Note: the PDK is modified. The flow below ran on ASAP7 with modified .lib files, in which the cells' delays, pin capacitances and power were randomly rescaled. The results are therefore not those of the original ASAP7. The other PDK files (.lef, .gds, wire RC) are unchanged.

==> src/rtl/init_pkg.sv <==
// Shared types and the fill-pattern helper for the RAM initialiser.
package init_pkg;

  // Patterns are computed at this width, and the caller truncates to the RAM word width.
  localparam int FILL_W = 32;

  typedef enum logic [1:0] {
    FILL_IDENTITY   = 2'd0,
    FILL_CONSTANT   = 2'd1,
    FILL_DESCENDING = 2'd2,
    FILL_RSVD       = 2'd3
  } fill_mode_t;

  typedef enum logic [1:0] {
    INIT_IDLE  = 2'd0,
    INIT_WRITE = 2'd1,
    INIT_DONE  = 2'd2
  } init_state_t;

  // The reserved mode falls back to identity.
  function automatic logic [FILL_W-1:0] gen_fill(
    input fill_mode_t        mode,
    input logic [FILL_W-1:0] cur,
    input logic [FILL_W-1:0] lo,
    input logic [FILL_W-1:0] hi,
    input logic [FILL_W-1:0] fill_val
  );
    logic [FILL_W-1:0] v;
    case (mode)
      FILL_CONSTANT:   v = fill_val;
      FILL_DESCENDING: v = hi - (cur - lo);
      default:         v = cur;
    endcase
    return v;
  endfunction

endpackage

==> src/rtl/mem_init_seq.sv <==
// Sequential RAM initialiser: writes [lo, min(hi, DEPTH-1)] one word per cycle,
// holds under stall, and pulses done once after the last accepted write.
module mem_init_seq
  import init_pkg::*;
#(
  parameter  int DEPTH  = 256,
  parameter  int DATA_W = 8,
  localparam int ADDR_W = $clog2(DEPTH)
) (
  input  logic              clk,
  input  logic              rst,
  input  logic              en,
  output logic              rdy,
  input  logic [1:0]        mode,
  input  logic [DATA_W-1:0] fill_val,
  input  logic [ADDR_W-1:0] lo,
  input  logic [ADDR_W-1:0] hi,
  input  logic              stall,
  output logic [ADDR_W-1:0] addr,
  output logic [DATA_W-1:0] wrdata,
  output logic              wren,
  output logic              done
);

  init_state_t       r_state, w_state_nxt;
  fill_mode_t        r_mode;
  logic [DATA_W-1:0] r_fill;
  logic [ADDR_W-1:0] r_lo, r_hi, r_cur;
  logic [DATA_W-1:0] r_wrdata;

  logic [ADDR_W-1:0] w_hi_eff, w_cur_inc;
  logic              w_empty, w_accept, w_last;
  fill_mode_t        w_mode_in;

  assign w_mode_in = fill_mode_t'(mode);
  assign w_hi_eff  = (32'(hi) > 32'(DEPTH - 1)) ? ADDR_W'(DEPTH - 1) : hi;
  assign w_empty   = lo > w_hi_eff;
  assign w_accept  = (r_state == INIT_WRITE) && !stall;
  assign w_last    = (r_cur == r_hi);
  assign w_cur_inc = r_cur + ADDR_W'(1);

  assign addr   = r_cur;
  assign wrdata = r_wrdata;

  always_ff @(posedge clk) begin
    if (rst) r_state <= INIT_IDLE;
    else     r_state <= w_state_nxt;
  end

  always_comb begin
    w_state_nxt = r_state;
    rdy         = 1'b0;
    wren        = 1'b0;
    done        = 1'b0;
    case (r_state)
      INIT_IDLE: begin
        rdy = 1'b1;
        if (en) w_state_nxt = w_empty ? INIT_DONE : INIT_WRITE;
      end
      INIT_WRITE: begin
        wren = 1'b1;
        if (!stall && w_last) w_state_nxt = INIT_DONE;
      end
      INIT_DONE: begin
        done        = 1'b1;
        w_state_nxt = INIT_IDLE;
      end
      default: w_state_nxt = INIT_IDLE;
    endcase
  end

  // Write data is registered alongside the address so that it is stable
  // under stall and keeps its last value outside WRITE.
  always_ff @(posedge clk) begin
    if (rst) begin
      r_mode   <= FILL_IDENTITY;
      r_fill   <= '0;
      r_lo     <= '0;
      r_hi     <= '0;
      r_cur    <= '0;
      r_wrdata <= '0;
    end else if (r_state == INIT_IDLE && en) begin
      r_mode <= w_mode_in;
      r_fill <= fill_val;
      r_lo   <= lo;
      r_hi   <= w_hi_eff;
      if (!w_empty) begin
        r_cur    <= lo;
        r_wrdata <= DATA_W'(gen_fill(w_mode_in, 32'(lo), 32'(lo),
                                     32'(w_hi_eff), 32'(fill_val)));
      end
    end else if (w_accept && !w_last) begin
      r_cur    <= w_cur_inc;
      r_wrdata <= DATA_W'(gen_fill(r_mode, 32'(w_cur_inc), 32'(r_lo),
                                   32'(r_hi), 32'(r_fill)));
    end
  end

endmodule

==> config.mk <==
export PLATFORM = asap7
export DESIGN_NAME = mem_init_seq
export DESIGN_NICKNAME = d
export VERILOG_FILES = /design/src/rtl/init_pkg.sv /design/src/rtl/mem_init_seq.sv
export SDC_FILE = /design/constraint.sdc
export NUM_CORES = 1
export LEC_CHECK = 0
export BUFFER_PORTS_ARGS = -buffer_cell BUFx2_ASAP7_75t_R
export CAP_MARGIN = 20
export CORE_ASPECT_RATIO = 0.6
export CORE_MARGIN = 3
export CORE_UTILIZATION = 60
export CORNER = TC
export DETAILED_ROUTE_END_ITERATION = 6
export GPL_TIMING_DRIVEN = 0
export HOLD_SLACK_MARGIN = 10.0
export PLACE_DENSITY = 0.83
export SKIP_CTS_REPAIR_TIMING = 1
export SYNTH_ARGS = -nofsm -noshare
export SYNTH_HDL_FRONTEND = slang
export SYNTH_SLANG_ARGS = --single-unit
export TC_NLDM_LIB_FILES = /design/modified/asap7sc7p5t_AO_RVT_TT_nldm_211120.lib /design/modified/asap7sc7p5t_INVBUF_RVT_TT_nldm_220122.lib /design/modified/asap7sc7p5t_OA_RVT_TT_nldm_211120.lib /design/modified/asap7sc7p5t_SIMPLE_RVT_TT_nldm_211120.lib /design/modified/asap7sc7p5t_SEQ_RVT_TT_nldm_220123.lib
export TNS_END_PERCENT = 30
==> constraint.sdc <==
# times in ps, capacitances in fF
create_clock -name clk -period 990 [get_ports clk]
set_clock_uncertainty 10 [all_clocks]
set_input_delay 99 -clock clk [delete_from_list [all_inputs] [get_ports clk]]
set_output_delay 99 -clock clk [all_outputs]
set_load 0.5 [all_outputs]
==> asap7_excerpts/config.mk <==
# Some lines of asap7/config.mk
# The design's config.mk overrides what is set with ?=.
export DONT_USE_CELLS          = *x1p*_ASAP7* *xp*_ASAP7*
export DONT_USE_CELLS          += SDF* ICG*
export IO_PLACER_H             ?= M4
export IO_PLACER_V             ?= M5
export PLACE_DENSITY ?= 0.60
export MIN_ROUTING_LAYER       ?= M2
export MIN_CLK_ROUTING_LAYER   ?= M4
export MAX_ROUTING_LAYER       ?= M7
==> asap7_excerpts/tech.lef <==
# Some lines of asap7/lef/asap7_tech_1x_201209.lef
LAYER M1
  TYPE ROUTING ;
  DIRECTION VERTICAL ;
  PITCH 0.036 ;
  WIDTH 0.018 ;
END M1
LAYER M2
  TYPE ROUTING ;
  DIRECTION HORIZONTAL ;
  WIDTH 0.018 ;
  PITCH 0.045 0.036 ;
END M2
LAYER M3
  TYPE ROUTING ;
  DIRECTION VERTICAL ;
  PITCH 0.036 ;
  WIDTH 0.018 ;
END M3
LAYER M4
  TYPE ROUTING ;
  DIRECTION HORIZONTAL ;
  PITCH 0.048 ;
  WIDTH 0.024 ;
END M4
LAYER M5
  TYPE ROUTING ;
  DIRECTION VERTICAL ;
  PITCH 0.048 ;
  WIDTH 0.024 ;
END M5
LAYER M6
  TYPE ROUTING ;
  DIRECTION HORIZONTAL ;
  PITCH 0.064 ;
  WIDTH 0.032 ;
END M6
LAYER M7
  TYPE ROUTING ;
  DIRECTION VERTICAL ;
  PITCH 0.064 ;
  WIDTH 0.032 ;
  TYPE ROUTING ;
  DIRECTION VERTICAL ;
END M7
# Some lines of asap7/lef/asap7sc7p5t_28_R_1x_220121a.lef
SITE asap7sc7p5t
  CLASS CORE ;
  SIZE 0.054 BY 0.270 ;
END asap7sc7p5t
==> asap7_excerpts/setRC.tcl <==
# Some lines of asap7/setRC.tcl
# kohm/um and fF/um, for estimates until the routed wires are extracted.
set_layer_rc -layer M2 -resistance 4.62311E-02 -capacitance 1.84542E-01
set_layer_rc -layer M3 -resistance 3.63251E-02 -capacitance 1.53955E-01
set_layer_rc -layer M4 -resistance 2.03083E-02 -capacitance 1.89434E-01
set_layer_rc -layer M5 -resistance 1.93005E-02 -capacitance 1.71593E-01
set_layer_rc -layer M6 -resistance 1.18619E-02 -capacitance 1.76146E-01
set_layer_rc -layer M7 -resistance 1.25311E-02 -capacitance 1.47030E-01
set_wire_rc -signal -resistance 3.23151E-02 -capacitance 1.73323E-01
set_wire_rc -clock -resistance 5.13971E-02 -capacitance 1.44549E-01
==> asap7_excerpts/modified/cells.lib <==
/* modified .lib: these are not the original PDK's values */
/* Excerpt of the modified library that the flow read. Cells: for some kinds of gate, the type with
   the most instances after synthesis of run 1. Some cells of the worst setup path after synthesis
   of run 1 are included. Some of that path's arcs have their delay table, with only the index
   points near the path's slews and loads. Where several tables fit an arc's edges, the slowest sets
   its delay; tables that set no delay on this path are left out. Further tables are examples, with
   their first few index points only. All files have the units and conditions of the first.
   Everything else is left out. */
/* /design/modified/asap7sc7p5t_AO_RVT_TT_nldm_211120.lib (modified) */
library (asap7sc7p5t_AO_RVT_TT_nldm_211120) {
  delay_model : table_lookup;
  capacitive_load_unit (1,ff);
  leakage_power_unit : "1pW";
  time_unit : "1ps";
  voltage_unit : "1V";
  nom_voltage : 0.7;
  lu_table_template (delay_template_7x7_x1) {
    variable_1 : input_net_transition;
    variable_2 : total_output_net_capacitance;
  }
  cell (AO21x1_ASAP7_75t_R) {
    area : 0.08748;
    leakage_power () {
      value : 151.666;
    }
    pin (Y) {
      direction : output;
      function : "(A1 * A2) + (B)";
      timing () {
        related_pin : "B";
        timing_sense : positive_unate;
        timing_type : combinational;
        when : "(!A1 * A2)";
        cell_fall (delay_template_7x7_x1) {
          index_1 ("20, 40, 80");
          index_2 ("0.72, 1.44");
          values ( \
            "35.2029, 39.5375", \
            "41.3866, 45.8674", \
            "50.2631, 54.9516" \
          );
        }
      }
    }
    pin (A1) {
      direction : input;
      capacitance : 0.66723;
      rise_capacitance : 0.66723;
      fall_capacitance : 0.656975;
    }
    pin (A2) {
      direction : input;
      capacitance : 0.684024;
      rise_capacitance : 0.684024;
      fall_capacitance : 0.683532;
    }
    pin (B) {
      direction : input;
      capacitance : 0.684884;
      rise_capacitance : 0.677412;
      fall_capacitance : 0.684884;
    }
  }
}
/* /design/modified/asap7sc7p5t_INVBUF_RVT_TT_nldm_220122.lib (modified) */
library (asap7sc7p5t_INVBUF_RVT_TT_nldm_211120) {
  lu_table_template (delay_template_7x7_x1) {
    variable_1 : input_net_transition;
    variable_2 : total_output_net_capacitance;
  }
  cell (BUFx2_ASAP7_75t_R) {
    area : 0.0729;
    leakage_power () {
      value : 234.653;
    }
    pin (Y) {
      direction : output;
      function : "A";
    }
    pin (A) {
      direction : input;
      capacitance : 0.662506;
      rise_capacitance : 0.662506;
      fall_capacitance : 0.662445;
    }
  }
  cell (BUFx3_ASAP7_75t_R) {
    area : 0.08748;
    pin (Y) {
      direction : output;
      function : "A";
      timing () {
        related_pin : "A";
        timing_sense : positive_unate;
        timing_type : combinational;
        cell_fall (delay_template_7x7_x1) {
          index_1 ("20, 40, 80");
          index_2 ("2.88, 5.76, 11.52");
          values ( \
            "35.8699, 41.3997, 51.0246", \
            "45.2252, 50.9385, 60.8506", \
            "58.1752, 64.2218, 74.473" \
          );
        }
      }
    }
    pin (A) {
      direction : input;
      capacitance : 0.780692;
      rise_capacitance : 0.780692;
      fall_capacitance : 0.780662;
    }
  }
  cell (INVx1_ASAP7_75t_R) {
    area : 0.04374;
    leakage_power () {
      value : 50.6472;
    }
    pin (Y) {
      direction : output;
      function : "!A";
      timing () {
        related_pin : "A";
        timing_sense : negative_unate;
        timing_type : combinational;
        cell_fall (delay_template_7x7_x1) {
          index_1 ("10, 20, 40, 80, 160");
          index_2 ("0.72, 1.44, 2.88, 5.76");
          values ( \
            "7.94441, 10.4644, 15.2819, 24.8737", \
            "10.4093, 13.7755, 18.9538, 28.5279", \
            "13.6671, 18.3573, 25.3207, 36.1005", \
            "17.8782, 24.4294, 34.1925, 48.5568", \
            "23.1941, 32.1761, 45.6965, 65.6401" \
          );
        }
      }
    }
    pin (A) {
      direction : input;
      capacitance : 0.694319;
      rise_capacitance : 0.694319;
      fall_capacitance : 0.694005;
    }
  }
}
/* /design/modified/asap7sc7p5t_OA_RVT_TT_nldm_211120.lib (modified) */
library (asap7sc7p5t_OA_RVT_TT_nldm_211120) {
  lu_table_template (delay_template_7x7_x1) {
    variable_1 : input_net_transition;
    variable_2 : total_output_net_capacitance;
  }
  power_lut_template (power_template_7x7_x1) {
    variable_1 : input_transition_time;
    variable_2 : total_output_net_capacitance;
  }
  cell (OA211x2_ASAP7_75t_R) {
    area : 0.11664;
    leakage_power () {
      value : 270.943;
    }
    pin (Y) {
      direction : output;
      function : "(A1 * B * C) + (A2 * B * C)";
      internal_power () {
        related_pin : "C";
        when : "(!A1 * A2 * B)";
        rise_power (power_template_7x7_x1) {
          index_1 ("5, 10, 20");
          index_2 ("1.44, 2.88, 5.76");
          values ( \
            "0.288273, 0.297742, 0.30984", \
            "0.285253, 0.294935, 0.307865", \
            "0.283103, 0.292042, 0.304194" \
          );
        }
      }
    }
    pin (A1) {
      direction : input;
      capacitance : 0.453926;
      rise_capacitance : 0.449304;
      fall_capacitance : 0.453926;
    }
    pin (A2) {
      direction : input;
      capacitance : 0.480724;
      rise_capacitance : 0.480485;
      fall_capacitance : 0.480724;
    }
    pin (B) {
      direction : input;
      capacitance : 0.366245;
      rise_capacitance : 0.366245;
      fall_capacitance : 0.360421;
    }
    pin (C) {
      direction : input;
      capacitance : 0.376142;
      rise_capacitance : 0.376142;
      fall_capacitance : 0.368146;
    }
  }
  cell (OA221x2_ASAP7_75t_R) {
    area : 0.23328;
    pin (Y) {
      direction : output;
      function : "(A1 * B1 * C) + (A1 * B2 * C) + (A2 * B1 * C) + (A2 * B2 * C)";
      timing () {
        related_pin : "B2";
        timing_sense : positive_unate;
        timing_type : combinational;
        when : "(A1 * !A2 * !B1 * C)";
        cell_fall (delay_template_7x7_x1) {
          index_1 ("10, 20");
          index_2 ("1.44, 2.88");
          values ( \
            "27.2932, 30.5229", \
            "29.6468, 32.8678" \
          );
        }
      }
    }
    pin (A1) {
      direction : input;
      capacitance : 0.80543;
      rise_capacitance : 0.80543;
      fall_capacitance : 0.797484;
    }
    pin (A2) {
      direction : input;
      capacitance : 0.86314;
      rise_capacitance : 0.86314;
      fall_capacitance : 0.84824;
    }
    pin (B1) {
      direction : input;
      capacitance : 0.788262;
      rise_capacitance : 0.788262;
      fall_capacitance : 0.781389;
    }
    pin (B2) {
      direction : input;
      capacitance : 0.848676;
      rise_capacitance : 0.848676;
      fall_capacitance : 0.835175;
    }
    pin (C) {
      direction : input;
      capacitance : 0.835255;
      rise_capacitance : 0.834762;
      fall_capacitance : 0.835255;
    }
  }
}
/* /design/modified/asap7sc7p5t_SIMPLE_RVT_TT_nldm_211120.lib (modified) */
library (asap7sc7p5t_SIMPLE_RVT_TT_nldm_211120) {
  lu_table_template (delay_template_7x7_x1) {
    variable_1 : input_net_transition;
    variable_2 : total_output_net_capacitance;
  }
  power_lut_template (power_template_7x7_x1) {
    variable_1 : input_transition_time;
    variable_2 : total_output_net_capacitance;
  }
  cell (AND2x2_ASAP7_75t_R) {
    area : 0.08748;
    leakage_power () {
      value : 308.559;
    }
    pin (Y) {
      direction : output;
      function : "(A * B)";
    }
    pin (A) {
      direction : input;
      capacitance : 0.478493;
      rise_capacitance : 0.478493;
      fall_capacitance : 0.465402;
    }
    pin (B) {
      direction : input;
      capacitance : 0.521059;
      rise_capacitance : 0.520765;
      fall_capacitance : 0.521059;
    }
  }
  cell (AND4x1_ASAP7_75t_R) {
    area : 0.10206;
    pin (Y) {
      direction : output;
      function : "(A * B * C * D)";
      timing () {
        related_pin : "C";
        timing_sense : positive_unate;
        timing_type : combinational;
        cell_rise (delay_template_7x7_x1) {
          index_1 ("5, 10, 20, 40");
          index_2 ("0.72, 1.44");
          values ( \
            "26.5017, 30.2888", \
            "27.4356, 31.2113", \
            "29.0953, 32.8687", \
            "32.1366, 35.9455" \
          );
        }
      }
    }
    pin (A) {
      direction : input;
      capacitance : 0.588674;
      rise_capacitance : 0.587528;
      fall_capacitance : 0.588674;
    }
    pin (B) {
      direction : input;
      capacitance : 0.546996;
      rise_capacitance : 0.546996;
      fall_capacitance : 0.535757;
    }
    pin (C) {
      direction : input;
      capacitance : 0.543811;
      rise_capacitance : 0.543811;
      fall_capacitance : 0.530729;
    }
    pin (D) {
      direction : input;
      capacitance : 0.562101;
      rise_capacitance : 0.562101;
      fall_capacitance : 0.549254;
    }
  }
  cell (FAx1_ASAP7_75t_R) {
    area : 0.20412;
    leakage_power () {
      value : 434.987;
    }
    pin (CON) {
      direction : output;
      function : "(!A * !B) + (!A * !CI) + (!B * !CI)";
    }
    pin (SN) {
      direction : output;
      function : "(A * B * !CI) + (A * !B * CI) + (!A * B * CI) + (!A * !B * !CI)";
    }
    pin (A) {
      direction : input;
      capacitance : 1.58946;
      rise_capacitance : 1.58626;
      fall_capacitance : 1.58946;
    }
    pin (B) {
      direction : input;
      capacitance : 1.73714;
      rise_capacitance : 1.7364;
      fall_capacitance : 1.73714;
    }
    pin (CI) {
      direction : input;
      capacitance : 1.30018;
      rise_capacitance : 1.2983;
      fall_capacitance : 1.30018;
    }
  }
  cell (MAJx2_ASAP7_75t_R) {
    area : 0.13122;
    pin (Y) {
      direction : output;
      function : "(A * B) + (A * C) + (B * C)";
      timing () {
        related_pin : "C";
        timing_sense : positive_unate;
        timing_type : combinational;
        when : "(!A * B)";
        cell_fall (delay_template_7x7_x1) {
          index_1 ("10, 20, 40");
          index_2 ("1.44, 2.88, 5.76");
          values ( \
            "29.0147, 32.6059, 38.5183", \
            "31.9222, 35.5143, 41.4261", \
            "37.19, 40.7708, 46.7007" \
          );
        }
      }
    }
    pin (A) {
      direction : input;
      capacitance : 0.519928;
      rise_capacitance : 0.519611;
      fall_capacitance : 0.519928;
    }
    pin (B) {
      direction : input;
      capacitance : 0.981108;
      rise_capacitance : 0.97333;
      fall_capacitance : 0.981108;
    }
    pin (C) {
      direction : input;
      capacitance : 0.834339;
      rise_capacitance : 0.834339;
      fall_capacitance : 0.833615;
    }
  }
  cell (NAND2x1_ASAP7_75t_R) {
    area : 0.08748;
    leakage_power () {
      value : 125.905;
    }
    pin (Y) {
      direction : output;
      function : "(!A) + (!B)";
      timing () {
        related_pin : "A";
        timing_sense : negative_unate;
        timing_type : combinational;
        cell_rise (delay_template_7x7_x1) {
          index_1 ("5, 10, 20");
          index_2 ("0.72, 1.44");
          values ( \
            "8.92431, 11.4735", \
            "10.3995, 13.0324", \
            "13.5456, 16.1289" \
          );
        }
      }
    }
    pin (A) {
      direction : input;
      capacitance : 0.861459;
      rise_capacitance : 0.861459;
      fall_capacitance : 0.829955;
    }
    pin (B) {
      direction : input;
      capacitance : 0.861588;
      rise_capacitance : 0.860293;
      fall_capacitance : 0.861588;
    }
  }
  cell (NOR2x1_ASAP7_75t_R) {
    area : 0.08748;
    leakage_power () {
      value : 79.6009;
    }
    pin (Y) {
      direction : output;
      function : "(!A * !B)";
      timing () {
        related_pin : "A";
        timing_sense : negative_unate;
        timing_type : combinational;
        cell_rise (delay_template_7x7_x1) {
          index_1 ("5, 10, 20");
          index_2 ("0.72, 1.44");
          values ( \
            "14.529, 18.9211", \
            "16.8828, 21.3095", \
            "20.62, 25.5458" \
          );
        }
      }
    }
    pin (A) {
      direction : input;
      capacitance : 1.1015;
      rise_capacitance : 1.06012;
      fall_capacitance : 1.1015;
    }
    pin (B) {
      direction : input;
      capacitance : 1.1189;
      rise_capacitance : 1.1189;
      fall_capacitance : 1.11618;
    }
  }
  cell (OR2x2_ASAP7_75t_R) {
    area : 0.08748;
    leakage_power () {
      value : 187.733;
    }
    pin (Y) {
      direction : output;
      function : "(A) + (B)";
    }
    pin (A) {
      direction : input;
      capacitance : 0.557389;
      rise_capacitance : 0.545004;
      fall_capacitance : 0.557389;
    }
    pin (B) {
      direction : input;
      capacitance : 0.57284;
      rise_capacitance : 0.57284;
      fall_capacitance : 0.571515;
    }
  }
  cell (OR3x1_ASAP7_75t_R) {
    area : 0.08748;
    pin (Y) {
      direction : output;
      function : "(A) + (B) + (C)";
      timing () {
        related_pin : "A";
        timing_sense : positive_unate;
        timing_type : combinational;
        cell_rise (delay_template_7x7_x1) {
          index_1 ("5, 10, 20, 40");
          index_2 ("0.72, 1.44");
          values ( \
            "11.8412, 14.5648", \
            "13.3326, 16.0511", \
            "15.8913, 18.6164", \
            "19.2562, 22.0487" \
          );
        }
      }
    }
    pin (A) {
      direction : input;
      capacitance : 0.65066;
      rise_capacitance : 0.65066;
      fall_capacitance : 0.648353;
    }
    pin (B) {
      direction : input;
      capacitance : 0.608368;
      rise_capacitance : 0.595917;
      fall_capacitance : 0.608368;
    }
    pin (C) {
      direction : input;
      capacitance : 0.608683;
      rise_capacitance : 0.59507;
      fall_capacitance : 0.608683;
    }
  }
  cell (XNOR2x2_ASAP7_75t_R) {
    area : 0.16038;
    pin (Y) {
      direction : output;
      function : "(A * B) + (!A * !B)";
      timing () {
        related_pin : "B";
        timing_sense : positive_unate;
        timing_type : combinational;
        when : "A";
        cell_rise (delay_template_7x7_x1) {
          index_1 ("20, 40, 80");
          index_2 ("1.44, 2.88");
          values ( \
            "32.056, 36.4815", \
            "38.9622, 43.4489", \
            "48.5498, 53.1255" \
          );
        }
      }
    }
    pin (A) {
      direction : input;
      capacitance : 1.13801;
      rise_capacitance : 1.13302;
      fall_capacitance : 1.13801;
    }
    pin (B) {
      direction : input;
      capacitance : 1.10021;
      rise_capacitance : 1.10021;
      fall_capacitance : 0.977851;
    }
  }
  cell (XOR2x2_ASAP7_75t_R) {
    area : 0.16038;
    leakage_power () {
      value : 380.479;
    }
    pin (Y) {
      direction : output;
      function : "(A * !B) + (!A * B)";
      internal_power () {
        related_pin : "B";
        when : "!A";
        rise_power (power_template_7x7_x1) {
          index_1 ("5, 10, 20");
          index_2 ("1.44, 2.88");
          values ( \
            "0.227768, 0.234891", \
            "0.224544, 0.232061", \
            "0.221338, 0.228031" \
          );
        }
      }
    }
    pin (A) {
      direction : input;
      capacitance : 1.07738;
      rise_capacitance : 0.981802;
      fall_capacitance : 1.07738;
    }
    pin (B) {
      direction : input;
      capacitance : 1.13728;
      rise_capacitance : 1.13728;
      fall_capacitance : 1.12827;
    }
  }
}
/* /design/modified/asap7sc7p5t_SEQ_RVT_TT_nldm_220123.lib (modified) */
library (asap7sc7p5t_SEQ_RVT_TT_nldm_220123) {
  lu_table_template (delay_template_7x7) {
    variable_1 : input_net_transition;
    variable_2 : total_output_net_capacitance;
  }
  power_lut_template (passive_power_template_7x1) {
    variable_1 : input_transition_time;
  }
  cell (DFFHQNx1_ASAP7_75t_R) {
    area : 0.2916;
    leakage_power () {
      value : 232.034;
    }
    pin (QN) {
      direction : output;
      function : "IQN";
      timing () {
        related_pin : "CLK";
        timing_sense : non_unate;
        timing_type : rising_edge;
        cell_fall (delay_template_7x7) {
          index_1 ("5, 10, 20");
          index_2 ("1.44, 2.88, 5.76");
          values ( \
            "65.3115, 76.0389, 92.0688", \
            "67.5528, 78.2812, 94.3116", \
            "71.7748, 82.501, 98.5355" \
          );
        }
      }
    }
    pin (CLK) {
      direction : input;
      capacitance : 0.541199;
      rise_capacitance : 0.540892;
      fall_capacitance : 0.541199;
      internal_power () {
        when : "(!D * !QN)";
        fall_power (passive_power_template_7x1) {
          index_1 ("5, 10");
          values ( \
            "0.654174, 0.650262" \
          );
        }
      }
    }
    pin (D) {
      direction : input;
      capacitance : 0.637057;
      rise_capacitance : 0.637057;
      fall_capacitance : 0.633505;
    }
    ff (IQN,IQNN) {
      clocked_on : "CLK";
      next_state : "!D";
    }
  }
}
# results with the modified .lib
* After elaboration in Yosys (flattened, before gate mapping)
Cells that the tools add are included.
** Word-level totals
- Register bits :: 44
- Bits of input ports :: 30
- Output and inout port bits :: 19
- Word-level logic and storage cells :: 48
** Cells by class
- $add $sub $neg :: 5
- Order comparisons :: 1
- Equal/unequal tests :: 10
- Muxes and demuxes :: 15
- Reductions and logical operators :: 10
** Operators with widths (number)
- $mux 8 :: 6
- $pmux 8 s2 :: 2
- $sub 8x8->8 :: 4
- $add 8x1->8 const B :: 1
- $eq 8x8->1 :: 1
- $gt 8x8->1 :: 1
- $eq 2x1->1 const B :: 3
- $eq 2x2->1 const B :: 3
- $mux 2 :: 3
- $logic_and 1x1->1 :: 4
- $ne 2x2->1 const B :: 2
- $pmux 2 s2 :: 1
- $reduce_and 2->1 :: 2
- $mux 1 :: 3
- $logic_not 1->1 :: 2
- $logic_not 2->1 :: 1
- $ne 2x1->1 const B :: 1
- $reduce_bool 2->1 :: 1

* Depth between registers and ports, before layout
Gate-level depths: netlist of run 1.
- Depth after elaboration :: 6
- Depth in mapped cells :: 14
- Gate-level depth less buffers :: 13

* Worst setup path before layout of run 1
OpenSTA, ideal clock, no wires.
- Kind :: register to register
- Start :: register r_cur[0], in the netlist addr[0]
- End :: register r_wrdata[7], in the netlist wrdata[7]
- Setup time :: 21.8 ps
- Arrival :: 565.3 ps
- Required time :: 958.2 ps
- Slack :: 393.0 ps
- Stages on the path, launching flop included :: 15
- Buffers on the path :: 1
- Clock period less this slack :: 597.0 ps
- Path through :: DFFHQNx1 BUFx3 XOR2x2 INVx1 FAx1 AO21x1 AO21x1 FAx1 INVx1 MAJx2 OA221x2 AOI211x1 XNOR2x2 AND4x1 OR3x1
** On the way
- Cells in the longest elaborated chain, start to end :: 6
- Elaborated cells between the ends (all ways) :: 11
- Those cells by class :: add/sub (3); eq/ne (1); mux (3); reduce/logical (4)
** Ends and longest elaborated chain
- start, declared :: RTL line mem_init_seq.sv:28 : logic [ADDR_W-1:0] r_lo, r_hi, r_cur;
- start signal, assigned :: RTL line mem_init_seq.sv:88 : r_cur <= lo;
- start signal, assigned :: RTL line mem_init_seq.sv:93 : r_cur <= w_cur_inc;
- $add 8x1->8 :: RTL line mem_init_seq.sv:40 : assign w_cur_inc = r_cur + ADDR_W'(1);
- $sub 8x8->8 (2 in a row) :: RTL line init_pkg.sv:31 : FILL_DESCENDING: v = hi - (cur - lo);
- $pmux 8 s2 :: RTL line init_pkg.sv:29 : case (mode)
- $mux 8 :: RTL line mem_init_seq.sv:92 : end else if (w_accept && !w_last) begin
- $mux 8 :: RTL line mem_init_seq.sv:82 : end else if (r_state == INIT_IDLE && en) begin
- end signal, assigned :: RTL line mem_init_seq.sv:89 : r_wrdata <= DATA_W'(gen_fill(w_mode_in, 32'(lo), 32'(lo),
- end signal, assigned :: RTL line mem_init_seq.sv:94 : r_wrdata <= DATA_W'(gen_fill(r_mode, 32'(w_cur_inc), 32'(r_lo),
- end, declared :: RTL line mem_init_seq.sv:29 : logic [DATA_W-1:0] r_wrdata;
Parallel ways exist; a longest one is shown, timed or not. The select of a mux whose other input is x is not followed.
A chain may end at the register's enable or synchronous reset.

* Final worst setup path of run 1
Same ends and word-level chain as after synthesis.

* Use of the excerpt's cells after synthesis of run 1
** Cells by type
- INVx1 :: number 50, area of all instances 2.187 um^2
- DFFHQNx1 :: number 44, area of all instances 12.830 um^2
- BUFx2 :: number 37, area of all instances 2.697 um^2
- OA211x2 :: number 35, area of all instances 4.082 um^2
- NAND2x1 :: number 35, area of all instances 3.062 um^2
- AO21x1 :: number 22, area of all instances 1.925 um^2
- XOR2x2 :: number 20, area of all instances 3.208 um^2
- XNOR2x2 :: number 17, area of all instances 2.726 um^2
- AND2x2 :: number 15, area of all instances 1.312 um^2
- OR2x2 :: number 15, area of all instances 1.312 um^2
- NOR2x1 :: number 12, area of all instances 1.050 um^2
- OR3x1 :: number 10, area of all instances 0.875 um^2
- FAx1 :: number 7, area of all instances 1.429 um^2
- MAJx2 :: number 5, area of all instances 0.656 um^2
- AND4x1 :: number 3, area of all instances 0.306 um^2
- BUFx3 :: number 3, area of all instances 0.262 um^2
- OA221x2 :: number 1, area of all instances 0.233 um^2
- other types (18) :: number 80, area of all instances 9.564 um^2
- total :: number 411, area of all instances 49.718 um^2

* Cell delays on the worst setup path before layout of run 1
OpenSTA, ideal clock, no wires.
** Launch
- Kind :: register to register
- Launch clock arrival :: 0.0 ps
** Arcs
- DFFHQNx1 :: pins CLK->QN, edges rise->fall, input transition 0.0 ps, load 3.17 fF, cell delay 75.4 ps, output arrival 75.4 ps
- BUFx3 :: pins A->Y, edges fall->fall, input transition 47.5 ps, load 7.59 fF, cell delay 56.6 ps, output arrival 132.0 ps
- XOR2x2 :: pins A->Y, edges fall->rise, input transition 33.2 ps, load 1.80 fF, cell delay 48.9 ps, output arrival 180.8 ps
- INVx1 :: pins A->Y, edges rise->fall, input transition 18.2 ps, load 1.30 fF, cell delay 12.6 ps, output arrival 193.4 ps
- FAx1 :: pins CI->CON, edges fall->rise, input transition 13.6 ps, load 3.26 fF, cell delay 41.9 ps, output arrival 235.3 ps
- FAx1 :: pins CON->SN, edges rise->fall, input transition 76.3 ps, load 2.29 fF, cell delay 36.3 ps, output arrival 271.5 ps
- AO21x1 :: pins B->Y, edges fall->fall, input transition 54.0 ps, load 0.68 fF, cell delay 44.3 ps, output arrival 315.8 ps
- AO21x1 :: pins A2->Y, edges fall->fall, input transition 15.9 ps, load 2.11 fF, cell delay 39.3 ps, output arrival 355.1 ps
- FAx1 :: pins A->CON, edges fall->rise, input transition 27.5 ps, load 0.69 fF, cell delay 25.9 ps, output arrival 381.1 ps
- INVx1 :: pins A->Y, edges rise->fall, input transition 48.4 ps, load 1.97 fF, cell delay 22.4 ps, output arrival 403.5 ps
- MAJx2 :: pins C->Y, edges fall->fall, input transition 25.0 ps, load 1.38 fF, cell delay 33.1 ps, output arrival 436.6 ps
- OA221x2 :: pins B2->Y, edges fall->fall, input transition 13.3 ps, load 1.06 fF, cell delay 27.2 ps, output arrival 463.8 ps
- AOI211x1 :: pins B->Y, edges fall->rise, input transition 11.1 ps, load 1.10 fF, cell delay 23.9 ps, output arrival 487.7 ps
- XNOR2x2 :: pins B->Y, edges rise->rise, input transition 41.3 ps, load 0.54 fF, cell delay 36.5 ps, output arrival 524.2 ps
- AND4x1 :: pins C->Y, edges rise->rise, input transition 11.2 ps, load 0.65 fF, cell delay 27.3 ps, output arrival 551.5 ps
- OR3x1 :: pins A->Y, edges rise->rise, input transition 13.1 ps, load 0.64 fF, cell delay 13.8 ps, output arrival 565.3 ps
** At the end point
- Arrival :: 565.3 ps
- Required time :: 958.2 ps
- Slack :: 393.0 ps

# results with the modified .lib
==> results of run 1 <==
==> worst max-delay path, cell delays in order (launching register included) <==
cell and delay, ps:
DFFHQNx1 96, BUFx3 62, XOR2x2 52, INVx1 14
FAx1 91, AO21x1 51, AO21x1 43, FAx1 30
INVx1 25, MAJx2 36, OA221x2 28, AOI211x1 29
XNOR2x2 41, AND4x1 28, OR3x1 14
==> cell usage after synthesis <==
cell type | instances | area [um^2]
BUFx2 | 37 | 2.70
AND2x2 | 15 | 1.31
OA22x2 | 7 | 1.02
AND3x1 | 11 | 0.962
INVx2 | 1 | 0.0583
AOI22x1 | 1 | 0.146
INVx1 | 50 | 2.19
OA221x2 | 1 | 0.233
NOR2x1 | 12 | 1.05
OR4x1 | 4 | 0.408
AOI211x1 | 7 | 1.22
XOR2x2 | 20 | 3.21
OAI21x1 | 6 | 0.700
AO32x2 | 1 | 0.131
AOI21x1 | 6 | 0.700
AO22x1 | 2 | 0.262
OR3x1 | 10 | 0.875
FAx1 | 7 | 1.43
BUFx3 | 3 | 0.262
DFFHQNx1 | 44 | 12.8
MAJx2 | 5 | 0.656
XNOR2x2 | 17 | 2.73
AO221x1 | 3 | 0.437
AO32x1 | 3 | 0.350
AO21x1 | 22 | 1.92
AND4x1 | 3 | 0.306
OR5x1 | 1 | 0.117
BUFx6f | 2 | 0.292
OA211x2 | 35 | 4.08
NOR3x2 | 1 | 0.292
OA21x2 | 20 | 2.04
OR4x2 | 1 | 0.117
OR2x2 | 15 | 1.31
AO21x2 | 3 | 0.306
NAND2x1 | 35 | 3.06
==> flip-flops by register name, summed over array words and instances, names as in the netlist <==
register / cells
addr: 8
r_fill: 8
r_hi: 8
r_lo: 8
r_mode: 2
r_state: 2
wrdata: 8
==> cells by family (layout without fill, tap and decap cells) <==
group | Yosys count | count (layout) | share of synthesized area [%]
DFF | 44 | 44 | 25.8
buffers and inverters | 93 | 148 | 11.1
adders and majority gates | 12 | 12 | 4.19
xor gates and xnor gates | 37 | 37 | 11.9
AOI/OAI and AO/OA | 117 | 117 | 27.3
and+or+nand+nor | 108 | 108 | 19.7
==> worst max-delay path by stage <==
stage                               from                endpoint  cells after the start
floorplan           addr[0]$_SDFFE_PP0P_  wrdata[7]$_SDFFE_PP0P_                     14
global placement    addr[0]$_SDFFE_PP0P_  wrdata[7]$_SDFFE_PP0P_                     14
detailed placement  addr[0]$_SDFFE_PP0P_  wrdata[7]$_SDFFE_PP0P_                     14
CTS                 addr[0]$_SDFFE_PP0P_  wrdata[7]$_SDFFE_PP0P_                     14
global route        addr[0]$_SDFFE_PP0P_  wrdata[7]$_SDFFE_PP0P_                     14
finish              addr[0]$_SDFFE_PP0P_  wrdata[7]$_SDFFE_PP0P_                     14
==> layout by cell type, fill, tap and decap left out, types with 2 or more instances in the layout <==
cell | synthesis | routed
MAJx2 | 5 | 5
AO22x1 | 2 | 2
BUFx3 | 3 | 3
OR4x1 | 4 | 4
AO221x1 | 3 | 3
AND3x1 | 11 | 11
NAND2x1 | 35 | 35
INVx1 | 50 | 50
AND2x2 | 15 | 15
AO21x2 | 3 | 3
AOI21x1 | 6 | 6
DFFHQNx1 | 44 | 44
OA211x2 | 35 | 35
AND4x1 | 3 | 3
AO21x1 | 22 | 22
BUFx6f | 2 | 2
AO32x1 | 3 | 3
XNOR2x2 | 17 | 17
BUFx2 | 37 | 85
BUFx4 | 0 | 5
AOI211x1 | 7 | 7
OR3x1 | 10 | 10
NOR2x1 | 12 | 12
OAI21x1 | 6 | 6
OA22x2 | 7 | 7
XOR2x2 | 20 | 20
OR2x2 | 15 | 15
OA21x2 | 20 | 20
FAx1 | 7 | 7
==> layout make-up <==
class / instances / area (um^2) / area share (%)
multi-input combinational: 274 / 31.4 / 56.6
sequential: 44 / 12.8 / 23.1
timing repair buffer: 47 / 3.43 / 6.18
buffer: 42 / 3.25 / 5.86
inverter: 51 / 2.25 / 4.05
tap: 50 / 1.46 / 2.63
clock buffer: 7 / 0.758 / 1.37
clock inverter: 1 / 0.0875 / 0.158
==> routing by layer <==
metal,up-vias,GRT usage (%)
M1,1464,-
M2,2112,14.0
M3,358,12.1
M4,37,3.62
M5,2,1.41
M6,0,0
M7,-,0
==> power breakdown <==
group          switching [mW]  internal (mW)
registers             0.00567         0.0707
clock network          0.0201         0.0134
logic                  0.0522         0.0744
==> through the flow <==
step           instance area [um^2]  hold slack, ps  power, mW  util [%]
2_1_floorplan                  49.7            65.9      0.187         -
3_3_place_gp                   54.6            71.2      0.203      69.0
3_5_place_dp                   54.6            69.4      0.205      69.0
4_1_cts                        55.4            25.1      0.236      70.1
5_1_grt                        55.4            23.2      0.243      70.1
6_report                       55.4            25.5      0.236      70.1
==> metrics.md, run 1 <==
| Metric | Value |
|---|---|
| Setup crit start kind | `flip-flop` |
| WL M3 | `549 um` |
| Max Used Layer | `M6` |
| Post-Place Cells | `approximately 510` |
| Ports | `49` |
| Setup ws final | `325 ps` |
| Core area | `between 70 and 80 um^2` |
| Vias in the first global route | `between 3000 and 4000` |
| Fin nets | `502` |
| GRT Overall Usage | `roughly 6.4%` |
| Final setup viols | `0` |
| Wirelength per Cell | `~2.4 um` |
| Post-route antenna net violation count | `0` |
| Max-slew violations | `0` |
| RSZ-0062 raised after global routing | `no` |
| R2R Path Start | `addr[0]$_SDFFE_PP0P_` |
| Cell Pwr Density | `4260 mW/mm^2` |
| Avg Cell Area, Syn | `~0.12 um^2` |
| Vias per cell | `about 7.7` |
| Reg2Reg Setup Slack | `325 ps` |
| Share of layout cells above drive strength 1 | `just over 50%` |
| Wire length on M2 | `between 400 and 500 um` |
| Max Cap Violations | `0` |
| Setup_tns | `0 ps` |
| Period utilization | `67.2%` |
| Rel. slew slack | `~61%` |
| Iteration-0 DRC Markers | `roughly 110` |
| Clock-pin slew on the worst setup and hold paths | `approximately 42 ps` |
| Synthesis Warnings | `1` |
| Hpwl dp | `roughly 1000 um` |
| Register area share after synthesis | `25.8%` |
| Starting Density | `around 63%` |
| Worst skew pair latency | `a little over 90 ps` |
| First-pass GRT wire length | `about 1900 um` |
| WHS Endpoint | `r_state[1]$_SDFFE_PP0P_` |
| CP endpoint kind | `flip-flop` |
| Vias | `slightly below 4000` |
| Maximum vdd drop | `approximately 1.2 mV` |
| Clk buf depth | `2` |
| Post-synth cell types | `35` |
| WS Path Type | `reg2reg` |
| Post-synthesis sequential element count | `between 40 and 50` |
| CTS tree | `built` |
| H-Tree Level Count | `2` |
| GRT overflow | `0` |
| Hold Crit Start | `en` |
| CTS buffer count | `5` |
| Die width | `~18 um` |
| R2R depth | `14` |
| Placement Setup Slack | `roughly 330 ps` |
| Die span in y | `13.1 um` |
| Hold depth | `3` |
| IO buf count | `47` |
| Final hold violations | `0` |
| Largest net degree at the start of global routing | `14` |
| Sink Count | `44` |
| Run status | `complete, no violations` |
| FILL cells | `roughly 440` |
| Arrival @ worst endpoint | `between 700 and 800 ps` |
| # DRC | `0` |
| Fmax | `approximately 1500 MHz` |
| Full die area | `about 230 um^2` |
| CTS root buf | `BUFx4` |
| Cell Rows | `25` |
| Area Overhead vs Synth | `11.5%` |
| Post-Route WL | `1250 um` |
| Crit path time final | `roughly 660 ps` |
| Netlist Area Pre-Place | `a little under 50 um^2` |
| Inserted Diodes | `0` |
| GPL Wtd Cong | `roughly 0.56` |
| Leakage | `approximately 68 nW` |
| Syn nets | `around 450` |
| WL M4 | `212 um` |
| Tightest Pin Transition | `around 120 ps` |
| Worst min-delay path class | `in2reg` |
| Layout Cells excl Fill | `just over 500` |
| Gate Count Post-Synth | `between 400 and 500` |
| Drt first pass iters | `4` |
| CP Data Required Time | `1060 ps` |
| Crit-path max FO | `10` |
| Crit Reg-Reg Endpoint | `wrdata[7]$_SDFFE_PP0P_` |
(Power assumes the default switching activity.)
==> inputs of run 2 (changes only) <==
Settings changed: CORE_UTILIZATION 60 to 59, PLACE_DENSITY 0.83 to 0.81.
Clock period 990 ps to 670 ps, I/O delays scaled along.
# results with the modified .lib
==> run 2 against run 1 <==
Final cell count grew 1.4%. Die area rose by 1.0%. Setup slack got worse by 300 ps. Maximum frequency up 3.5%. Hold slack lost 14 ps. Routed wire length is essentially flat.
==> metrics.md, run 2 (synthesis results as in run 1) <==
| Metric | Value |
|---|---|
| Rel. slew slack | `59.3% (-1.7 points)` |
| Max-slew violations | `0 (unchanged)` |
| Drt first pass iters | `4 (unchanged)` |
| Setup ws final | `27.6 ps (-298 ps)` |
| Net Switching | `0.114 mW (+46%)` |
| Core area | `79.8 um^2 (+0.92%)` |
| GPL Wtd Cong | `0.564 (-0.14%)` |
| Clock-pin slew on the worst setup and hold paths | `41 ps (about the same)` |
| Arrival @ worst endpoint | `712 ps (-22 ps)` |
| Fin nets | `509 (+1.4%)` |
| Wirelength per Cell | `2.39 um (-1.3%)` |
| Crit. Startpoint | `addr[0]$_SDFFE_PP0P_` |
| Iteration-0 DRC Markers | `83 (-27%)` |
| FILL cells | `411 (-7.0%)` |
| Max Cap Violations | `0 (unchanged)` |
| Comb power frac | `53.8% (+0.3 points)` |
| Part of the power in registers | `32.2% (about the same)` |
| Final setup viols | `0 (unchanged)` |
| Hold Crit Start | `rst` |
| CTS buffer count | `5 (unchanged)` |
| Cell Pwr Density | `6240 mW/mm^2 (+46%)` |
| Tightest Pin Transition | `130 ps (+5.45 ps)` |
| CTS tree | `built` |
| R2R Path Start | `addr[0]$_SDFFE_PP0P_` |
| Maximum vdd drop | `1.61 mV (+32%)` |
| Commonest non-fill, non-tap cell in the layout | `BUFx2` |
| Hpwl dp | `1010 um (-0.39%)` |
| Sw frac | `32.6% (-0.36 points)` |
| Crit path time final | `642 ps (-22.4 ps)` |
| Largest net degree at the start of global routing | `13 (-1)` |
| Int Pwr | `0.235 mW (+49%)` |
| Share of layout cells above drive strength 1 | `52.0% (+0.72 points)` |
| Sequential cell area | `12.8 um^2 (unchanged)` |
| GRT Overall Usage | `6.38% (-0.038 points)` |
| R2R depth | `14 (unchanged)` |
| First-pass GRT wire length | `1910 um (+1.8%)` |
| CP Data Required Time | `740 ps (-320 ps)` |
| Clk buf depth | `2 (unchanged)` |
| Cell Rows | `25 (unchanged)` |
| Post-Place Cells | `508 (unchanged)` |
| Post-route antenna net violation count | `0 (unchanged)` |
| RSZ-0062 raised after global routing | `no` |
| Vias | `3933 (-1.0%)` |
| Leakage | `69.0 nW (+1.5%)` |
| Die span in y | `13.1 um (+0.45%)` |
| Sink Count | `44 (unchanged)` |
| CP endpoint kind | `flip-flop` |
| Inserted Diodes | `0 (unchanged)` |
| CTS root buf | `BUFx4` |
| Period utilization | `95.9% (+29 points)` |
| Worst skew pair latency | `93 ps (about the same)` |
| Area of the multi-input gates | `31.4 um^2 (unchanged)` |
| Setup_tns | `0 ps (unchanged)` |
| Placement Setup Slack | `13.6 ps (-315 ps)` |
| Die width | `17.9 um (+0.56%)` |
| Vias in the first global route | `3532 (-0.20%)` |
| Fmax | `1560 MHz (+3.5%)` |
| Most frequent cells in the layout | `BUFx2 (92), INVx1 (50), DFFHQNx1 (44)` |
| Crit-path max FO | `10 (unchanged)` |
| Worst min-delay path class | `in2reg` |
| Reg2Reg Setup Slack | `28 ps (-298 ps)` |
| WS Path Type | `reg2reg` |
| Final hold violations | `0 (unchanged)` |
| Vias per cell | `7.52 (-2.3%)` |
| # DRC | `0 (unchanged)` |
| WHS | `11.2 ps (-14.3 ps)` |
| Starting Density | `62.3% (-0.57 points)` |
| H-Tree Level Count | `2 (unchanged)` |
| Full die area | `234 um^2 (+1.0%)` |
| Run status | `complete, no violations` |
| Layout Utilization | `70.1% (about the same)` |
| Post-Route WL | `1250 um (about the same)` |
| CP Capture Point | `wrdata[7]$_SDFFE_PP0P_` |
| GRT overflow | `0 (unchanged)` |
| Ports | `49 (unchanged)` |
| Crit Reg-Reg Endpoint | `wrdata[7]$_SDFFE_PP0P_` |
| IO buf count | `47 (unchanged)` |
| Area Overhead vs Synth | `12.6%` |
| Layout Cells excl Fill | `523 (+1.4%)` |
| Setup crit start kind | `flip-flop` |
| Clock Power Share | `14.0% (about the same)` |
## run 2: cell count changes in the layout (fill, tap and decap cells not counted)
cell,before,now
INVx4,1,0
BUFx2,85,92
BUFx3,3,4
## run 2: worst min path at each step
stage / endpoint / slack (ps) / depth (start not counted)
2_1_floorplan: wrdata[5]$_SDFFE_PP0P_ / 66 / 2
3_3_place_gp: wrdata[5]$_SDFFE_PP0P_ / 67 / 2
3_5_place_dp: wrdata[5]$_SDFFE_PP0P_ / 69 / 2
4_1_cts: r_state[1]$_SDFFE_PP0P_ / -7 / 3
5_1_grt: r_state[1]$_SDFFE_PP0P_ / 11 / 3
6_report: r_state[1]$_SDFFE_PP0P_ / 11 / 3
## run 2: stage by stage
stage,area (um^2),power (mW)
6_report,56.0,0.349
5_1_grt,56.0,0.360
4_1_cts,55.4,0.348
3_5_place_dp,54.6,0.302
3_3_place_gp,54.6,0.301
2_1_floorplan,49.7,0.276
## run 2: cell type report
type                       instances  share of cell area (%)
buffer                            42                    5.81
clock buffer                       8                    1.49
inverter                          51                    4.01
multi-input combinational        274                    56.1
sequential                        44                    22.9
tap                               50                    2.61
timing repair buffer              54                    7.06
## run 2: worst max-delay path, stage by stage, from the launching register on
cell	delay (ps)
DFFHQNx1	80
BUFx3	54
XOR2x2	53
INVx1	14
FAx1	88
AO21x1	51
AO21x1	45
FAx1	32
INVx1	25
MAJx2	35
OA221x2	28
AOI211x1	29
XNOR2x2	41
AND4x1	28
OR3x1	14
## run 2: layer usage
layer	GRT usage [%]	routed length [um]	vias up
M1	-	-	1477
M2	14.6	446	2054
M3	11.3	523	365
M4	3.48	233	35
M5	1.79	49	2
M6	0	0	0
M7	0	0	-
## run 2: power groups by stage
stage	Sequential, mW	Combinational [mW]	Clock (mW)
floorplan	0.116	0.160	0
global placement	0.117	0.184	0
detailed placement	0.117	0.186	0
CTS	0.113	0.186	0.0490
global route	0.113	0.194	0.0519
finish	0.113	0.188	0.0489
==> inputs of run 3 (changes only) <==
Settings changed: CORE_UTILIZATION 59 to 40, CTS_CLUSTER_DIAMETER from default to 20, PLACE_DENSITY 0.81 to default, PLACE_DENSITY_LB_ADDON from default to 0.2.
# results with the modified .lib
==> run 3 against run 2 <==
Critical path type unchanged. Clock power is 4.9% higher. Cell area is 0.81% higher. Clock-buffer cell count is 1 lower. Sequential share of layout area is 0.18 points lower. Non-clock buffer count is 1 higher. Sequential power hardly changed.
==> metrics.md, run 3 (synthesis results as in run 1) <==
| Metric | Value |
|---|---|
| Run status | `complete, no violations` |
| Tightest Pin Transition | `128 ps (-2.60 ps)` |
| Cell Pwr Density | `6250 mW/mm^2 (+0.17%)` |
| Max Cap Violations | `0 (unchanged)` |
| Worst skew pair latency | `95 ps (+2 ps)` |
| Leakage | `69.2 nW (+0.37%)` |
| Starting Density | `41.4% (-21 points)` |
| Cell Rows | `31 (+24%)` |
| CTS root buf | `BUFx4` |
| Period utilization | `95.9% (about the same)` |
| Crit-path cells | `BUFx3 -> XOR2x2 -> INVx1 -> FAx1 -> AO21x1 -> AO21x1 -> FAx1 -> INVx1 -> MAJx2 -> OA221x2 -> AOI211x1 -> XNOR2x2 -> AND4x1 -> OR3x1` |
| Post-Place Cells | `520 (+2.4%)` |
| CP endpoint kind | `flip-flop` |
| Fin nets | `510 (+0.20%)` |
| Share of layout cells above drive strength 1 | `52.1% (+0.10 points)` |
| Maximum vdd drop | `1.46 mV (-8.9%)` |
| FILL cells | `676 (+64%)` |
| Hpwl dp | `1100 um (+9.1%)` |
| # DRC | `0 (unchanged)` |
| CP delay by family, top | `compound AO/OA/AOI/OAI gates` |
| Vias per cell | `7.35 (-2.2%)` |
| Core area | `120 um^2 (+51%)` |
| Final Instance Area | `56.4 um^2 (+0.81%)` |
| Layout Cells excl Fill | `536 (+2.5%)` |
| Crit path time final | `642 ps (-0.0348 ps)` |
| Worst min-delay path class | `in2reg` |
| Wirelength per Cell | `2.55 um (+6.7%)` |
| Sink Count | `44 (unchanged)` |
| Die width | `20.4 um (+14%)` |
| Iteration-0 DRC Markers | `85 (+2.4%)` |
| Vias in the first global route | `3483 (-1.4%)` |
| Rel. slew slack | `60.2% (+0.81 points)` |
| Area Overhead vs Synth | `13.5%` |
| GPL Wtd Cong | `0.566 (+0.41%)` |
| RSZ-0062 raised after global routing | `no` |
| WS Path Type | `reg2reg` |
| CTS tree | `built` |
| GRT Overall Usage | `5.44% (-0.94 points)` |
| Sequential cell area | `12.8 um^2 (unchanged)` |
| Final setup viols | `0 (unchanged)` |
| Largest net degree at the start of global routing | `14 (+1)` |
| CTS buffer count | `5 (unchanged)` |
| Arrival @ worst endpoint | `712 ps (about the same)` |
| Area of the multi-input gates | `31.4 um^2 (unchanged)` |
| Reg2Reg Setup Slack | `28 ps (about the same)` |
| Max-slew violations | `0 (unchanged)` |
| Full die area | `298 um^2 (+28%)` |
| R2R Path Start | `addr[0]$_SDFFE_PP0P_` |
| Setup crit start kind | `flip-flop` |
| Most frequent cells in the layout | `BUFx2 (92), INVx1 (50), DFFHQNx1 (44)` |
| DP Area | `55.0 um^2 (+0.64%)` |
| H-Tree Level Count | `2 (unchanged)` |
| IO buf count | `47 (unchanged)` |
| Hold Crit Start | `lo[6]` |
| Crit-path max FO | `10 (unchanged)` |
| Clock-pin slew on the worst setup and hold paths | `46 ps (+4 ps)` |
| Die span in y | `14.6 um (+12%)` |
| CP Data Required Time | `740 ps (about the same)` |
| Ports | `49 (unchanged)` |
| GRT overflow | `0 (unchanged)` |
| Post-route antenna net violation count | `0 (unchanged)` |
| Buf/Inv on CP | `3 (unchanged)` |
| CP max stage delay | `86 ps (about the same)` |
| Final hold violations | `0 (unchanged)` |
| Master of the slowest instance on the critical path | `FAx1` |
| Post-Route WL | `1370 um (+9.3%)` |
| Vias | `3942 (+0.23%)` |
| Drt first pass iters | `4 (unchanged)` |
| Crit. Startpoint | `addr[0]$_SDFFE_PP0P_` |
| Fmax | `1560 MHz (about the same)` |
| First-pass GRT wire length | `2010 um (+5.4%)` |
| WHS | `12.4 ps (+1.19 ps)` |
| Inserted Diodes | `0 (unchanged)` |
| Commonest non-fill, non-tap cell in the layout | `BUFx2` |
| Clk buf depth | `2 (unchanged)` |
| Setup_tns | `0 ps (unchanged)` |
run 3: power breakdown:
part	internal, mW	total, mW	switching, mW
Clock	0.0208	0.0513	0.0304
Combinational	0.111	0.189	0.0779
Sequential	0.104	0.113	0.00818
Total	0.236	0.353	0.117
run 3: layer usage:
metal	track usage, %	routed length (um)	vias to the layer above
M1	-	-	1479
M2	13.6	605	2182
M3	8.66	530	253
M4	3.22	194	28
M5	1.22	39	0
M6	0	0	0
M7	0	0	-
run 3: per-stage QoR:
stage | util, % | worst slack (ps) | total power [mW]
global route | 46.9 | 7.65 | 0.363
floorplan | - | 73.0 | 0.276
global placement | 45.7 | 16.2 | 0.303
CTS | 46.4 | 8.53 | 0.352
detailed placement | 45.7 | 16.4 | 0.304
finish | 46.9 | 27.6 | 0.353
run 3: worst min-delay path: cells and delay by family:
| kind | cells | cell delay (ps) |
|---|---|---|
| buffers and inverters | 1 | 31 |
| and+or+nand+nor | 2 | 28 |
| AOI/OAI and AO/OA | 1 | 16 |
run 3: area by class of cell:
| cell class | count | area share, % |
|---|---|---|
| timing repair buffer | 55 | 7.13 |
| buffer | 42 | 5.76 |
| inverter | 51 | 3.98 |
| sequential | 44 | 22.7 |
| clock buffer | 7 | 1.40 |
| clock inverter | 1 | 0.129 |
| multi-input combinational | 274 | 55.6 |
| tap | 62 | 3.20 |
run 3: worst paths after layout:
check | end | depth (start not counted)
max | wrdata[7]$_SDFFE_PP0P_ | 14
max reg2reg | wrdata[7]$_SDFFE_PP0P_ | 14
min reg2reg | wrdata[5]$_SDFFE_PP0P_ | 2
min | r_lo[6]$_SDFFE_PP0P_ | 4
